===== src/rtl/control_sequencer.sv =====
// control_sequencer: instruction register, microstep counter and microcode
// decoder for the 8-bit bus computer. Produces the 16-bit control word that
// drives the ALU, RAM, program counter and output stages.
//
// Optional feature: define CONTROL_SEQUENCER_COND_JUMP_EN to add the carry and
// zero flag registers and the JC (0x7) / JZ (0x8) conditional jumps. Without
// it, 0x7/0x8 behave as NOP and FI is never asserted.
module control_sequencer #(
   parameter int DATA_WIDTH = 8,
   parameter int STEP_WIDTH = 3
) (
   input  logic                  clk,
   input  logic                  rst_n,
   input  logic [DATA_WIDTH-1:0] bus_in,
   input  logic                  alu_carry,
   input  logic                  alu_zero,
   output logic [15:0]           ctrl,
   output logic [3:0]            operand_out,
   output logic [3:0]            opcode,
   output logic [STEP_WIDTH-1:0] step,
   output logic                  halted
);

   // Control word bit positions
   localparam logic [15:0] C_HLT = 16'h8000;
   localparam logic [15:0] C_MI  = 16'h4000;
   localparam logic [15:0] C_RI  = 16'h2000;
   localparam logic [15:0] C_RO  = 16'h1000;
   localparam logic [15:0] C_IO  = 16'h0800;
   localparam logic [15:0] C_II  = 16'h0400;
   localparam logic [15:0] C_AI  = 16'h0200;
   localparam logic [15:0] C_AO  = 16'h0100;
   localparam logic [15:0] C_EO  = 16'h0080;
   localparam logic [15:0] C_SU  = 16'h0040;
   localparam logic [15:0] C_BI  = 16'h0020;
   localparam logic [15:0] C_OI  = 16'h0010;
   localparam logic [15:0] C_CE  = 16'h0008;
   localparam logic [15:0] C_CO  = 16'h0004;
   localparam logic [15:0] C_J   = 16'h0002;
`ifdef CONTROL_SEQUENCER_COND_JUMP_EN
   localparam logic [15:0] C_FI  = 16'h0001;
`else
   // No flag registers to load, so FI stays silent
   localparam logic [15:0] C_FI  = 16'h0000;
`endif

   localparam int II_BIT  = 10;
   localparam int HLT_BIT = 15;

   typedef enum logic [3:0] {
      OP_NOP = 4'h0,
      OP_LDA = 4'h1,
      OP_ADD = 4'h2,
      OP_SUB = 4'h3,
      OP_STA = 4'h4,
      OP_LDI = 4'h5,
      OP_JMP = 4'h6,
      OP_JC  = 4'h7,
      OP_JZ  = 4'h8,
      OP_OUT = 4'hE,
      OP_HLT = 4'hF
   } opcode_t;

   typedef enum logic [STEP_WIDTH-1:0] {
      T0 = STEP_WIDTH'(0),
      T1 = STEP_WIDTH'(1),
      T2 = STEP_WIDTH'(2),
      T3 = STEP_WIDTH'(3),
      T4 = STEP_WIDTH'(4)
   } step_t;

   logic [DATA_WIDTH-1:0] ir;
   step_t                 step_q;
   step_t                 step_next;
   step_t                 last_step;
   logic [15:0]           ctrl_word;
   opcode_t               op;

   assign op          = opcode_t'(ir[DATA_WIDTH-1 -: 4]);
   assign opcode      = ir[DATA_WIDTH-1 -: 4];
   assign operand_out = ir[3:0];
   assign step        = step_q;

`ifdef CONTROL_SEQUENCER_COND_JUMP_EN
   logic carry_flag;
   logic zero_flag;

   // Flags capture the ALU result only on cycles that assert FI
   always_ff @(posedge clk or negedge rst_n) begin
      if (!rst_n) begin
         carry_flag <= 1'b0;
         zero_flag  <= 1'b0;
      end else if (ctrl_word[0]) begin
         carry_flag <= alu_carry;
         zero_flag  <= alu_zero;
      end
   end
`else
   wire unused_alu = alu_carry ^ alu_zero;
`endif

   // Last microstep of the current instruction; fetch steps never look at it
   always_comb begin
      // NOTE: every always_comb output gets a default first so no path can infer a latch.
      last_step = T2;
      case (op)
         OP_LDA, OP_STA: last_step = T3;
         OP_ADD, OP_SUB: last_step = T4;
         default:        last_step = T2;
      endcase
   end

   // Step advance: return to T0 after the last step, never go past T4
   always_comb begin
      step_next = step_t'(step_q + 1'b1);
      if (step_q >= last_step || step_q >= T4) step_next = T0;
   end

   // Microcode decode: fetch at T0/T1, then opcode-specific execute steps
   always_comb begin
      ctrl_word = 16'h0000;
      if (!halted) begin
         case (step_q)
            T0: ctrl_word = C_MI | C_CO;
            T1: ctrl_word = C_RO | C_II | C_CE;
            default: begin
               case (op)
                  OP_LDA: begin
                     if (step_q == T2)      ctrl_word = C_IO | C_MI;
                     else if (step_q == T3) ctrl_word = C_RO | C_AI;
                  end
                  OP_ADD, OP_SUB: begin
                     if (step_q == T2)      ctrl_word = C_IO | C_MI;
                     else if (step_q == T3) ctrl_word = C_RO | C_BI;
                     else if (step_q == T4) ctrl_word = C_EO | C_AI | C_FI
                                                        | ((op == OP_SUB) ? C_SU : 16'h0000);
                  end
                  OP_STA: begin
                     if (step_q == T2)      ctrl_word = C_IO | C_MI;
                     else if (step_q == T3) ctrl_word = C_AO | C_RI;
                  end
                  OP_LDI: if (step_q == T2) ctrl_word = C_IO | C_AI;
                  OP_JMP: if (step_q == T2) ctrl_word = C_IO | C_J;
`ifdef CONTROL_SEQUENCER_COND_JUMP_EN
                  OP_JC:  if (step_q == T2 && carry_flag) ctrl_word = C_IO | C_J;
                  OP_JZ:  if (step_q == T2 && zero_flag)  ctrl_word = C_IO | C_J;
`endif
                  OP_OUT: if (step_q == T2) ctrl_word = C_AO | C_OI;
                  OP_HLT: if (step_q == T2) ctrl_word = C_HLT;
                  default: ctrl_word = 16'h0000;
               endcase
            end
         endcase
      end
   end

   // Reset takes every bus driver off immediately, not at the next edge
   assign ctrl = rst_n ? ctrl_word : 16'h0000;

   // Sequencer state: IR capture, step counter and halt latch
   always_ff @(posedge clk or negedge rst_n) begin
      if (!rst_n) begin
         ir     <= '0;
         step_q <= T0;
         halted <= 1'b0;
      end else if (!halted) begin
         // NOTE: state registers use non-blocking assignment so every flop samples pre-edge values.
         if (ctrl_word[HLT_BIT]) halted <= 1'b1;
         else                    step_q <= step_next;
         if (ctrl_word[II_BIT])  ir     <= bus_in;
      end
   end

endmodule

===== config.mk =====
export PLATFORM = asap7
export DESIGN_NAME = control_sequencer
export DESIGN_NICKNAME = d
export VERILOG_FILES = /design/src/rtl/control_sequencer.sv
export SDC_FILE = /design/constraint.sdc
export NUM_CORES = 1
export LEC_CHECK = 0
export BUFFER_PORTS_ARGS = -buffer_cell BUFx2_ASAP7_75t_R
export CAP_MARGIN = 5
export CORE_MARGIN = 3
export CORE_UTILIZATION = 40
export CORNER = TC
export CTS_BUF_LIST = BUFx4_ASAP7_75t_R
export DETAILED_ROUTE_END_ITERATION = 8
export PLACE_DENSITY = 0.68
export SYNTH_ARGS = -nofsm -noshare
export SYNTH_HDL_FRONTEND = slang
export SYNTH_SLANG_ARGS = --single-unit

===== constraint.sdc =====
# times in ps, capacitances in fF
create_clock -name clk -period 575 [get_ports clk]
set_clock_uncertainty 5 [all_clocks]
set_input_delay 143.75 -clock clk [delete_from_list [all_inputs] [get_ports clk]]
set_output_delay 143.75 -clock clk [all_outputs]
set_load 5 [all_outputs]

======== After elaboration in Yosys (flattened, before gate mapping) ========
Index checks and enable logic that the tools add are counted.
storage, ports and cells
  bits of input ports ..................... 12
  output and inout bits ................... 28
  flip-flop bits (word level) ............. 12
  logic and storage cells ................. 46
cells by class
  $lt $le $gt $ge ......................... 2
  bitwise operators ....................... 2
  equal/unequal tests ..................... 12
  muxes and demuxes ....................... 20
  reduce and logical (&&, ||, !) cells .... 6
  add/subtract/negate cells ............... 1
operators with widths
  kind                 number
  $pmux 16 s7          1
  $mux 16              3
  $mux 15              3
  $pmux 16 s2          1
  $mux 13              2
  $mux 12              2
  $mux 14              1
  $eq 4x3->1 const B   3
  $mux 10              1
  $mux 9               1
  $eq 4x2->1 const B   2
  $eq 4x4->1 const B   2
  $mux 7               1
  $eq 3x2->1 const B   2
  $pmux 3 s2           1
  $eq 4x1->1 const B   1
  $reduce_and 2->1     2
  $reduce_or 2->1      2
  $add 3x1->3 const B  1
  $eq 3x1->1 const B   1
  $eq 3x3->1 const B   1
  $ge 3x3->1           1
  $ge 3x3->1 const B   1
  $logic_not 3->1      1
  other kinds (4)      6

======== Logic depth before layout (Yosys ltp) ========
Gate-level depths: netlist of run 1.
  depth after elaboration ................. 10
  gate-level depth with buffers ........... 7
  mapped depth without buffers ............ 4

======== Least setup slack after synthesis of run 1 ========
No wires, ideal clock.
  path kind ............................... input-to-output
  start ................................... input rst_n
  end ..................................... output ctrl[8]
  data arrival time ....................... 275.5 ps
  buffers on the path ..................... 0
  required time ........................... 426.2 ps
  path slack .............................. 150.8 ps
  stages .................................. 4
  path through ............................ AND2x4 -> OA21x2 -> AND5x2 -> AO21x2
on the way
  word-level cells in the longest chain between the ends .. 1
RTL lines
  what             RTL line  text
  start, declared  13        input logic rst_n,
  $mux 16          158       assign ctrl = rst_n ? ctrl_word : 16'h0000;
  end, declared    17        output logic [15:0] ctrl,
Every way passes these cells.

======== Worst setup path after layout of run 1 ========
Ends and elaborated chain as after synthesis.

==> metrics.txt, run 1 <==
# TYPE chip_impl_metric gauge
chip_impl_metric{name="layout-drive-gt1-share",unit="%"} 45.8
chip_impl_metric{name="start_util",unit="%"} 43.0
chip_impl_info{name="critical-path-top-cell-by-count",value="BUFx2_ASAP7_75t_R"} 1
chip_impl_metric{name="floorplan.io_pins",unit=""} 40
chip_impl_metric{name="htree_levels",unit=""} 1
chip_impl_metric{name="grt_max_degree",unit=""} 19
chip_impl_metric{name="first_global_vias",unit=""} 989
chip_impl_metric{name="cts_hold_buf",unit=""} 0
chip_impl_metric{name="synth_top_area_share",unit="%"} 34.2
chip_impl_metric{name="placement.io_buffers",unit=""} 36
chip_impl_metric{name="viasPerCell",unit=""} 5.48
chip_impl_info{name="critPathLaunchType",value="input pin"} 1
chip_impl_metric{name="drc_errors",unit=""} 0
chip_impl_metric{name="area_growth_syn_to_layout",unit="%"} 25.2
chip_impl_info{name="clk_root_buffer_cell",value="BUFx4_ASAP7_75t_R"} 1
chip_impl_info{name="grt_setup_unrepaired",value="no"} 1
chip_impl_metric{name="max_freq",unit="GHz"} 2.06
chip_impl_metric{name="cp_data_arrival_time",unit="ps"} 336
chip_impl_info{name="synth_largest_area_cell",value="DFFASRHQNx1_ASAP7_75t_R"} 1
chip_impl_metric{name="rows",unit=""} 20
chip_impl_metric{name="detailroute.via_count",unit=""} 1009
chip_impl_metric{name="synth_area",unit="um2"} 13.3
chip_impl_info{name="endpoint_kind_of_the_worst_setup_timing_path",value="output pin"} 1
chip_impl_metric{name="synth.avg_cell_area",unit="um2"} 0.129
chip_impl_metric{name="drtAntennaViolNets",unit=""} 0
chip_impl_metric{name="wire_per_inst",unit="um"} 1.78
chip_impl_metric{name="first_pass_grt_wire_length",unit="um"} 497
chip_impl_metric{name="floorplan.die.height",unit="um"} 11.8
chip_impl_info{name="crit_type",value="input pin to output pin"} 1
chip_impl_info{name="holdCritPathClass",value="flop to flop"} 1
chip_impl_metric{name="clockBufferDepth",unit=""} 2
chip_impl_metric{name="worst_pin_slew",unit="ps"} 92.9
chip_impl_metric{name="ys_seq_elements",unit=""} 12
chip_impl_metric{name="power_density",unit="nW/um2"} 12600
chip_impl_metric{name="globalplace.congestion",unit=""} 0.499
chip_impl_metric{name="total_leakage_power",unit="nW"} 12.3
chip_impl_metric{name="report.final.hold_viol_count",unit=""} 0
chip_impl_metric{name="multi_input_logic_area",unit="um2"} 6.56
chip_impl_metric{name="clock-sinks",unit=""} 12
chip_impl_info{name="cell_type_of_the_slowest_stage_on_the_worst_timing_path",value="AND5x2_ASAP7_75t_R"} 1
chip_impl_metric{name="final_min_period_over_clock_period",unit="%"} 84.2
chip_impl_info{name="ordered_cell_list_for_the_critical_path",value="BUFx2 -> AND2x4 -> OA21x2 -> AND5x2 -> AO21x2 -> BUFx2"} 1
chip_impl_metric{name="nNetsFinal",unit=""} 157
chip_impl_metric{name="final_max_slew_viol_count",unit=""} 0
chip_impl_metric{name="maxcap_violations",unit=""} 0
chip_impl_info{name="run_status",value="complete, no violations"} 1
chip_impl_metric{name="final_cells",unit=""} 184
chip_impl_metric{name="fin_crit",unit="ps"} 484
chip_impl_metric{name="delay_contributed_by_the_slowest_stage_of_the_critical_path",unit="ps"} 43
chip_impl_metric{name="clock_pin_slew_on_the_worst_setup_and_hold_paths",unit="ps"} 17
chip_impl_metric{name="finalSetupViolations",unit=""} 0
chip_impl_metric{name="clkLatencyLatePin",unit="ps"} 49
chip_impl_metric{name="power.ir.vdd_worst",unit="V"} 0.00510
chip_impl_metric{name="drt_iter0_drc",unit=""} 35
chip_impl_metric{name="total_grt_overflow",unit=""} 0
chip_impl_metric{name="dpl.cell_count",unit=""} 180
chip_impl_metric{name="netlist_instances",unit=""} 103
chip_impl_metric{name="grt_usage",unit="%"} 2.89
chip_impl_metric{name="cp_num_buf_inv",unit=""} 2
chip_impl_metric{name="synth.lib_cells_used.distinct",unit=""} 29
chip_impl_metric{name="die_area",unit="um2"} 138
chip_impl_metric{name="nFillCells",unit=""} 189
chip_impl_metric{name="worst-endpoint-required",unit="ps"} 426
chip_impl_metric{name="post-dp-hpwl",unit="um"} 282
chip_impl_info{name="clock_tree_from_tritoncts",value="built"} 1
chip_impl_metric{name="yosys_warnings",unit=""} 1
chip_impl_metric{name="num_antenna_cells",unit=""} 0
chip_impl_metric{name="ff_latch_area",unit="um2"} 4.55
chip_impl_metric{name="cts_setup_buffers",unit=""} 0
chip_impl_info{name="cpLargestDelayFamily",value="simple AND/OR/NAND/NOR gates"} 1
chip_impl_info{name="commonest_cells_after_routing_fill_and_taps_aside",value="BUFx2_ASAP7_75t_R, AO21x1_ASAP7_75t_R, DFFASRHQNx1_ASAP7_75t_R, TIEHIx1_ASAP7_75t_R"} 1
chip_impl_metric{name="dr.pass1.iters",unit=""} 2
chip_impl_metric{name="die_w",unit="um"} 11.8
chip_impl_metric{name="final_core_utilization",unit="%"} 53.9
chip_impl_metric{name="max_slew_margin",unit="%"} 71.0
chip_impl_info{name="mostFrequentLayoutCell",value="BUFx2_ASAP7_75t_R"} 1
chip_impl_metric{name="ctsResizeCount",unit=""} 0
chip_impl_metric{name="tns",unit="ps"} 0
chip_impl_info{name="synth.area.top_cells",value="DFFASRHQNx1_ASAP7_75t_R, AND4x1_ASAP7_75t_R, AO21x1_ASAP7_75t_R, NOR2x1_ASAP7_75t_R, BUFx6f_ASAP7_75t_R"} 1
chip_impl_metric{name="ys_seq_area_share",unit="%"} 34.2
chip_impl_metric{name="cts_buffers",unit=""} 3
chip_impl_metric{name="floorplan.core_area",unit="um2"} 30.9
chip_impl_metric{name="critical_path.max_fanout",unit=""} 14
chip_impl_metric{name="wl",unit="um"} 327
-- final timing paths --
path | start | endpoint | slack, ps | cells past startpoint
worst max register to register | ir[6]$_DFFE_PN0P_ | step[1]$_DFFE_PN0P_ | 332 | 4
worst min register to register | halted$_DFF_PN0_ | halted$_DFF_PN0_ | 71 | 1
min in group asynchronous | rst_n | step[2]$_DFFE_PN0P_ | 90 | 1
worst min-delay path | halted$_DFF_PN0_ | halted$_DFF_PN0_ | 71 | 1
max in group asynchronous | rst_n | ir[4]$_DFFE_PN0P_ | 456 | 1
worst max-delay path | rst_n | ctrl[8] | 91 | 6
-- sequential cells by signal, indices dropped and copies added, names as in the netlist --
register and count:
halted 1, step 3, ir 8
-- power by group --
group          total [mW]  switching, mW  internal (mW)
clock              0.0183        0.00849        0.00981
sequential         0.0638         0.0235         0.0402
combinational       0.128         0.0726         0.0556
total               0.210          0.105          0.106
-- per-stage QoR --
stage / setup WS, ps / instance area, um2 / total power [mW] / hold WS [ps]
floorplan: 151 / 13.8 / 0.185 / 66.8
global placement: 90.5 / 16.3 / 0.193 / 71.5
detailed placement: 88.6 / 16.3 / 0.194 / 71.1
CTS: 88.7 / 16.7 / 0.212 / 71.0
global route: 83.1 / 16.7 / 0.220 / 74.2
finish: 90.6 / 16.7 / 0.210 / 70.8
-- metal layers --
| metal | up-vias | track usage [%] | wire length (um) |
|---|---|---|---|
| M7 | - | 0 | 0 |
| M6 | 0 | 0 | 0 |
| M5 | 0 | 1.47 | 22 |
| M4 | 21 | 2.96 | 60 |
| M3 | 58 | 4.95 | 133 |
| M2 | 522 | 5.08 | 111 |
| M1 | 408 | - | - |
-- Yosys cell counts --
library cell and n:
TIEHIx1_ASAP7_75t_R 1, AO21x2_ASAP7_75t_R 1, DFFASRHQNx1_ASAP7_75t_R 12, NOR2x1_ASAP7_75t_R 11, OA211x2_ASAP7_75t_R 1, TIELOx1_ASAP7_75t_R 1
INVx1_ASAP7_75t_R 8, OR4x2_ASAP7_75t_R 1, AO32x1_ASAP7_75t_R 1, BUFx4f_ASAP7_75t_R 3, INVx3_ASAP7_75t_R 1, AND5x1_ASAP7_75t_R 2
INVx4_ASAP7_75t_R 1, AO21x1_ASAP7_75t_R 12, BUFx6f_ASAP7_75t_R 6, AND2x2_ASAP7_75t_R 9, OR2x2_ASAP7_75t_R 1, AND4x1_ASAP7_75t_R 11
NAND2x1_ASAP7_75t_R 5, AND5x2_ASAP7_75t_R 1, INVx5_ASAP7_75t_R 1, AND3x1_ASAP7_75t_R 1, AND2x4_ASAP7_75t_R 2, OR5x1_ASAP7_75t_R 1
INVx2_ASAP7_75t_R 2, XOR2x2_ASAP7_75t_R 1, BUFx2_ASAP7_75t_R 2, XNOR2x1_ASAP7_75t_R 1, OA21x2_ASAP7_75t_R 3
-- cell families after synthesis --
logic type,synth area share (%)
compound gates,12.7
xor+xnor,2.52
buf+inv,15.8
flops,34.2
other cells,0.658
simple gates,34.1
-- layout make-up --
type / count / share of cell area, %
clock buffer: 3 / 1.84
clock inverter: 1 / 0.350
inverter: 13 / 4.38
multi-input combinational: 65 / 39.4
sequential: 12 / 27.3
tap: 40 / 7.01
tie: 13 / 3.42
timing repair buffer: 37 / 16.3
Note: power is estimated with default switching activity, not from simulation.
==> run 2, diff against run 1 <==
- clock period: 575 -> 500 ps (I/O delays scaled with it)
==> metrics.txt, run 2 (synthesis results as in run 1) <==
# TYPE chip_impl_metric gauge
chip_impl_info{name="run_status",value="complete, no violations"} 1
chip_impl_metric{name="post-dp-hpwl",unit="um"} 286
chip_impl_info{name="cpLargestDelayFamily",value="simple AND/OR/NAND/NOR gates"} 1
chip_impl_metric{name="wire_per_inst",unit="um"} 1.81
chip_impl_metric{name="final_min_period_over_clock_period",unit="%"} 86.7
chip_impl_metric{name="area_growth_syn_to_layout",unit="%"} 25.9
chip_impl_metric{name="first_pass_grt_wire_length",unit="um"} 503
chip_impl_metric{name="ctsResizeCount",unit=""} 0
chip_impl_metric{name="clockBufferDepth",unit=""} 2
chip_impl_metric{name="maxcap_violations",unit=""} 0
chip_impl_metric{name="cts_buffers",unit=""} 3
chip_impl_info{name="holdPathEnd",value="halted$_DFF_PN0_"} 1
chip_impl_metric{name="cts_setup_buffers",unit=""} 0
chip_impl_metric{name="globalplace.congestion",unit=""} 0.502
chip_impl_info{name="crit-reg2reg-launch",value="ir[6]$_DFFE_PN0P_"} 1
chip_impl_info{name="endpoint_kind_of_the_worst_setup_timing_path",value="output pin"} 1
chip_impl_metric{name="htree_levels",unit=""} 1
chip_impl_metric{name="layout-drive-gt1-share",unit="%"} 46.2
chip_impl_metric{name="final_area",unit="um2"} 16.7
chip_impl_metric{name="power.share.clock",unit="%"} 8.7
chip_impl_metric{name="total_switching_power",unit="uW"} 121
chip_impl_metric{name="detailroute.via_count",unit=""} 1000
chip_impl_metric{name="cts_hold_buf",unit=""} 0
chip_impl_metric{name="cp_data_arrival_time",unit="ps"} 303
chip_impl_metric{name="final_core_utilization",unit="%"} 54.2
chip_impl_metric{name="final_max_slew_viol_count",unit=""} 0
chip_impl_metric{name="postPlaceCellArea",unit="um2"} 16.4
chip_impl_metric{name="tns",unit="ps"} 0
chip_impl_metric{name="floorplan.die.height",unit="um"} 11.8
chip_impl_metric{name="floorplan.io_pins",unit=""} 40
chip_impl_metric{name="critical_path.max_fanout",unit=""} 7
chip_impl_metric{name="nNetsFinal",unit=""} 158
chip_impl_metric{name="delay_contributed_by_the_slowest_stage_of_the_critical_path",unit="ps"} 90
chip_impl_metric{name="wl",unit="um"} 335
chip_impl_metric{name="drt_iter0_drc",unit=""} 21
chip_impl_metric{name="finalSetupViolations",unit=""} 0
chip_impl_metric{name="power.combinational.fraction",unit="%"} 61.0
chip_impl_metric{name="viasPerCell",unit=""} 5.41
chip_impl_metric{name="portion_of_total_power_attributed_to_sequential_cells",unit="%"} 30.3
chip_impl_metric{name="max_slew_margin",unit="%"} 71.6
chip_impl_metric{name="drtAntennaViolNets",unit=""} 0
chip_impl_metric{name="placement.io_buffers",unit=""} 36
chip_impl_metric{name="total_grt_overflow",unit=""} 0
chip_impl_metric{name="drc_errors",unit=""} 0
chip_impl_metric{name="power.ir.vdd_worst",unit="V"} 0.00616
chip_impl_info{name="commonest_cells_after_routing_fill_and_taps_aside",value="BUFx2_ASAP7_75t_R, AO21x1_ASAP7_75t_R, DFFASRHQNx1_ASAP7_75t_R, TIEHIx1_ASAP7_75t_R"} 1
chip_impl_info{name="mostFrequentLayoutCell",value="BUFx2_ASAP7_75t_R"} 1
chip_impl_metric{name="power.switching_fraction",unit="%"} 49.8
chip_impl_metric{name="clock-sinks",unit=""} 12
chip_impl_metric{name="clkLatencyLatePin",unit="ps"} 49
chip_impl_metric{name="fin_crit",unit="ps"} 433
chip_impl_metric{name="largest_register_ffs",unit=""} 8
chip_impl_metric{name="clock_pin_slew_on_the_worst_setup_and_hold_paths",unit="ps"} 17
chip_impl_info{name="holdCritPathClass",value="flop to flop"} 1
chip_impl_metric{name="dr.pass1.iters",unit=""} 2
chip_impl_info{name="clk_root_buffer_cell",value="BUFx4_ASAP7_75t_R"} 1
chip_impl_metric{name="die_area",unit="um2"} 138
chip_impl_info{name="critPathLaunchType",value="flop"} 1
chip_impl_metric{name="power.internal",unit="uW"} 122
chip_impl_info{name="regMostFlops",value="ir"} 1
chip_impl_metric{name="setup.reg_to_reg.worst_slack",unit="ps"} 254
chip_impl_metric{name="cp_num_buf_inv",unit=""} 2
chip_impl_metric{name="floorplan.core_area",unit="um2"} 30.9
chip_impl_metric{name="power_density",unit="nW/um2"} 14500
chip_impl_metric{name="grt_usage",unit="%"} 2.89
chip_impl_info{name="worst_hold_startpoint",value="halted$_DFF_PN0_"} 1
chip_impl_metric{name="worst_pin_slew",unit="ps"} 90.7
chip_impl_metric{name="rr_worst_depth",unit=""} 4
chip_impl_info{name="capture_point_of_the_worst_reg_to_reg_path",value="step[1]$_DFFE_PN0P_"} 1
chip_impl_metric{name="grt_max_degree",unit=""} 19
chip_impl_info{name="clock_tree_from_tritoncts",value="built"} 1
chip_impl_info{name="cell_type_of_the_slowest_stage_on_the_worst_timing_path",value="DFFASRHQNx1_ASAP7_75t_R"} 1
chip_impl_metric{name="start_util",unit="%"} 43.0
chip_impl_info{name="crit_type",value="flop to output pin"} 1
chip_impl_metric{name="worst-endpoint-required",unit="ps"} 370
chip_impl_metric{name="num_antenna_cells",unit=""} 0
chip_impl_info{name="grt_setup_unrepaired",value="no"} 1
chip_impl_metric{name="hold-path-cell-count",unit=""} 1
chip_impl_metric{name="rows",unit=""} 20
chip_impl_metric{name="first_global_vias",unit=""} 990
chip_impl_metric{name="report.final.hold_viol_count",unit=""} 0
chip_impl_info{name="ordered_cell_list_for_the_critical_path",value="OR2x2 -> OR5x1 -> INVx1 -> AND2x2 -> BUFx2"} 1
chip_impl_metric{name="total_leakage_power",unit="nW"} 12.4
chip_impl_metric{name="max_freq",unit="GHz"} 2.31
chip_impl_metric{name="die_w",unit="um"} 11.8
==> run 2: cell type report <==
type                            instances  area (um2)
Fill cell                             184        14.2
Timing Repair Buffer                   38        2.80
Tie cell                               13       0.569
Inverter                               13       0.729
Clock inverter                          1      0.0583
Multi-Input combinational cell         65        6.56
Tap cell                               40        1.17
Clock buffer                            3       0.306
Sequential cell                        12        4.55
==> run 2: power by group through the flow <==
stage                     clock (mW)  sequential (mW)  combinational, mW
final                         0.0211           0.0733              0.148
after global routing          0.0228           0.0751              0.155
after CTS                     0.0216           0.0734              0.150
after detailed placement           0           0.0741              0.149
after global placement             0           0.0739              0.148
after floorplan                    0           0.0552              0.157
==> run 2: how the worst max path moves through the flow <==
stage,start,end,slack [ps],cells past startpoint
after floorplan,rst_n,ctrl[8],113,4
after global placement,rst_n,ctrl[8],87,6
after detailed placement,rst_n,ctrl[8],86,6
after CTS,ir[6]$_DFFE_PN0P_,ctrl[15],65,5
after global routing,ir[6]$_DFFE_PN0P_,ctrl[15],58,5
final,ir[6]$_DFFE_PN0P_,ctrl[15],67,5
==> run 2: layer usage <==
layer  routed length [um]  GRT usage [%]
M2                    113           5.05
M3                    135           4.86
M4                     61           3.05
M5                     25           1.50
M6                      0              0
M7                      0              0
==> run 2: worst reg2reg max path: stages (launching register included) <==
cell and delay, ps:
DFFASRHQNx1_ASAP7_75t_R 90, OR2x2_ASAP7_75t_R 42, OR5x1_ASAP7_75t_R 58, INVx1_ASAP7_75t_R 17, OR4x2_ASAP7_75t_R 19
==> run 2: stage by stage <==
step	cells	hold slack [ps]	setup WS (ps)	power [mW]
2_1_floorplan	114	66.8	113	0.212
3_3_place_gp	181	71.9	86.6	0.222
3_5_place_dp	181	73.1	85.8	0.224
4_1_cts	185	73.0	64.9	0.245
5_1_grt	185	75.5	57.6	0.253
6_report	185	72.5	66.6	0.242
==> run 3, diff against run 2 <==
--- a/constraint.sdc
+++ b/constraint.sdc
@@ -5,2 +5,2 @@
 set_output_delay 125 -clock clk [all_outputs]
-set_load 5 [all_outputs]
+set_load 0.5 [all_outputs]
==> metrics.txt, run 3 (synthesis results as in run 1) <==
# TYPE chip_impl_metric gauge
chip_impl_metric{name="floorplan.core_area",unit="um2"} 30.9
chip_impl_metric{name="final_min_period_over_clock_period",unit="%"} 84.1
chip_impl_metric{name="sum_of_m3_wire_segment_lengths_after_detailed_routing",unit="um"} 139
chip_impl_info{name="commonest_cells_after_routing_fill_and_taps_aside",value="BUFx2_ASAP7_75t_R, AO21x1_ASAP7_75t_R, DFFASRHQNx1_ASAP7_75t_R, TIEHIx1_ASAP7_75t_R"} 1
chip_impl_info{name="regMostFlops",value="ir"} 1
chip_impl_metric{name="first_pass_grt_wire_length",unit="um"} 499
chip_impl_metric{name="first_global_vias",unit=""} 973
chip_impl_metric{name="maxcap_violations",unit=""} 0
chip_impl_info{name="cell_type_of_the_slowest_stage_on_the_worst_timing_path",value="DFFASRHQNx1_ASAP7_75t_R"} 1
chip_impl_metric{name="power.switching_fraction",unit="%"} 42.3
chip_impl_metric{name="detail_route.wirelength.m2",unit="um"} 107
chip_impl_metric{name="setup.reg_to_reg.worst_slack",unit="ps"} 256
chip_impl_metric{name="ff_latch_area",unit="um2"} 4.55
chip_impl_metric{name="dr.pass1.iters",unit=""} 3
chip_impl_metric{name="max_freq",unit="GHz"} 2.38
chip_impl_metric{name="dpl.cell_count",unit=""} 181
chip_impl_metric{name="final_max_slew_viol_count",unit=""} 0
chip_impl_metric{name="num_antenna_cells",unit=""} 0
chip_impl_metric{name="worst_pin_slew",unit="ps"} 90.2
chip_impl_metric{name="largest_register_ffs",unit=""} 8
chip_impl_info{name="run_status",value="complete, no violations"} 1
chip_impl_metric{name="clkLatencyLatePin",unit="ps"} 48
chip_impl_metric{name="floorplan.die.height",unit="um"} 11.8
chip_impl_info{name="route.top_layer_used",value="M5"} 1
chip_impl_info{name="mostFrequentLayoutCell",value="BUFx2_ASAP7_75t_R"} 1
chip_impl_metric{name="postPlaceCellArea",unit="um2"} 16.4
chip_impl_metric{name="total_grt_overflow",unit=""} 0
chip_impl_info{name="clock_tree_from_tritoncts",value="built"} 1
chip_impl_metric{name="die_w",unit="um"} 11.8
chip_impl_metric{name="hold-path-cell-count",unit=""} 1
chip_impl_info{name="capture_point_of_the_worst_reg_to_reg_path",value="step[1]$_DFFE_PN0P_"} 1
chip_impl_info{name="critPathLaunchType",value="flop"} 1
chip_impl_metric{name="ctsResizeCount",unit=""} 0
chip_impl_metric{name="drt_iter0_drc",unit=""} 15
chip_impl_metric{name="tns",unit="ps"} 0
chip_impl_metric{name="post-place-ws",unit="ps"} 95.9
chip_impl_metric{name="cts_setup_buffers",unit=""} 0
chip_impl_metric{name="worst_hold_slack",unit="ps"} 72.4
chip_impl_metric{name="die_area",unit="um2"} 138
chip_impl_metric{name="finalSetupViolations",unit=""} 0
chip_impl_metric{name="m4RoutedLength",unit="um"} 64
chip_impl_metric{name="grt_usage",unit="%"} 2.85
chip_impl_metric{name="start_util",unit="%"} 43.0
chip_impl_metric{name="globalplace.congestion",unit=""} 0.496
chip_impl_metric{name="htree_levels",unit=""} 1
chip_impl_metric{name="final_area",unit="um2"} 16.7
chip_impl_metric{name="power_density",unit="nW/um2"} 12500
chip_impl_info{name="grt_setup_unrepaired",value="no"} 1
chip_impl_metric{name="floorplan.io_pins",unit=""} 40
chip_impl_metric{name="cts_hold_buf",unit=""} 0
chip_impl_metric{name="drtAntennaViolNets",unit=""} 0
chip_impl_metric{name="report.final.hold_viol_count",unit=""} 0
chip_impl_metric{name="max_slew_margin",unit="%"} 71.8
chip_impl_metric{name="nFillCells",unit=""} 192
chip_impl_metric{name="total_switching_power",unit="uW"} 88.2
chip_impl_metric{name="final_core_utilization",unit="%"} 54.0
chip_impl_metric{name="final_cells",unit=""} 184
chip_impl_metric{name="placement.io_buffers",unit=""} 36
chip_impl_info{name="clk_root_buffer_cell",value="BUFx4_ASAP7_75t_R"} 1
chip_impl_metric{name="cts_buffers",unit=""} 3
chip_impl_metric{name="multi_input_logic_area",unit="um2"} 6.56
chip_impl_metric{name="total_leakage_power",unit="nW"} 12.3
chip_impl_metric{name="power.combinational.fraction",unit="%"} 55.5
chip_impl_metric{name="clock-sinks",unit=""} 12
chip_impl_metric{name="delay_contributed_by_the_slowest_stage_of_the_critical_path",unit="ps"} 88
chip_impl_metric{name="clockBufferDepth",unit=""} 2
chip_impl_metric{name="cp_data_arrival_time",unit="ps"} 291
chip_impl_metric{name="setup_slack",unit="ps"} 79.5
chip_impl_metric{name="portion_of_total_power_attributed_to_sequential_cells",unit="%"} 35.1
chip_impl_metric{name="viasPerCell",unit=""} 5.42
chip_impl_metric{name="wire_per_inst",unit="um"} 1.78
chip_impl_metric{name="wl",unit="um"} 328
chip_impl_metric{name="fin_crit",unit="ps"} 421
chip_impl_metric{name="critical_path.max_fanout",unit=""} 7
chip_impl_metric{name="detailroute.via_count",unit=""} 997
chip_impl_metric{name="nNetsFinal",unit=""} 158
chip_impl_metric{name="fin_total_pwr",unit="uW"} 209
chip_impl_metric{name="worst-endpoint-required",unit="ps"} 370
chip_impl_metric{name="clock_pin_slew_on_the_worst_setup_and_hold_paths",unit="ps"} 16
chip_impl_metric{name="post-dp-hpwl",unit="um"} 285
chip_impl_info{name="ordered_cell_list_for_the_critical_path",value="OR2x2 -> OR5x1 -> INVx1 -> AND2x2 -> BUFx2"} 1
chip_impl_metric{name="power.share.clock",unit="%"} 9.4
chip_impl_metric{name="power.ir.vdd_worst",unit="V"} 0.00455
chip_impl_info{name="worst_hold_startpoint",value="halted$_DFF_PN0_"} 1
chip_impl_info{name="crit-reg2reg-launch",value="ir[6]$_DFFE_PN0P_"} 1
chip_impl_metric{name="rows",unit=""} 20
chip_impl_info{name="endpoint_kind_of_the_worst_setup_timing_path",value="output pin"} 1
chip_impl_metric{name="layout-drive-gt1-share",unit="%"} 45.8
chip_impl_metric{name="area_growth_syn_to_layout",unit="%"} 25.4
chip_impl_info{name="crit_type",value="flop to output pin"} 1
chip_impl_metric{name="drc_errors",unit=""} 0
chip_impl_info{name="holdPathEnd",value="halted$_DFF_PN0_"} 1
chip_impl_metric{name="power.internal",unit="uW"} 120
chip_impl_metric{name="rr_worst_depth",unit=""} 4
chip_impl_info{name="holdCritPathClass",value="flop to flop"} 1
chip_impl_metric{name="grt_max_degree",unit=""} 19
==> run 3: changes by cell type in the layout (fill, tap and decap cells not counted) <==
cell and delta:
INVx2_ASAP7_75t_R -1
==> run 3: layout make-up <==
type,count,area share (%)
tap,40,6.99
inverter,13,4.37
tie,13,3.41
sequential,12,27.3
clock buffer,3,1.84
timing repair buffer,38,16.8
multi-input combinational,65,39.3
==> run 3: how the worst max path moves through the flow <==
stage	to	slack (ps)	start	cells after the start
5_1_grt	ctrl[15]	70	ir[6]$_DFFE_PN0P_	5
4_1_cts	ctrl[15]	77	ir[6]$_DFFE_PN0P_	5
3_3_place_gp	ctrl[8]	97	rst_n	6
2_1_floorplan	ctrl[8]	139	rst_n	4
3_5_place_dp	ctrl[8]	96	rst_n	6
6_report	ctrl[15]	79	ir[6]$_DFFE_PN0P_	5
==> run 3: worst max-delay path: cells and delay by family (launching register included) <==
| kind | cells | cell delay [ps] |
|---|---|---|
| DFF | 1 | 88 |
| buffers and inverters | 2 | 34 |
| and+or+nand+nor | 3 | 120 |
==> run 3: per-layer routing <==
metal  vias up  global-route usage [%]
M7           -                       0
M6           0                       0
M5           0                    1.18
M4          18                    3.13
M3          63                    5.08
M2         508                    4.83
M1         408                       -
==> run 3: power by group through the flow <==
stage / clock (mW) / sequential (mW) / combinational [mW]
floorplan: 0 / 0.0552 / 0.126
global placement: 0 / 0.0740 / 0.117
detailed placement: 0 / 0.0739 / 0.118
CTS: 0.0199 / 0.0734 / 0.118
global route: 0.0207 / 0.0748 / 0.124
finish: 0.0196 / 0.0731 / 0.116
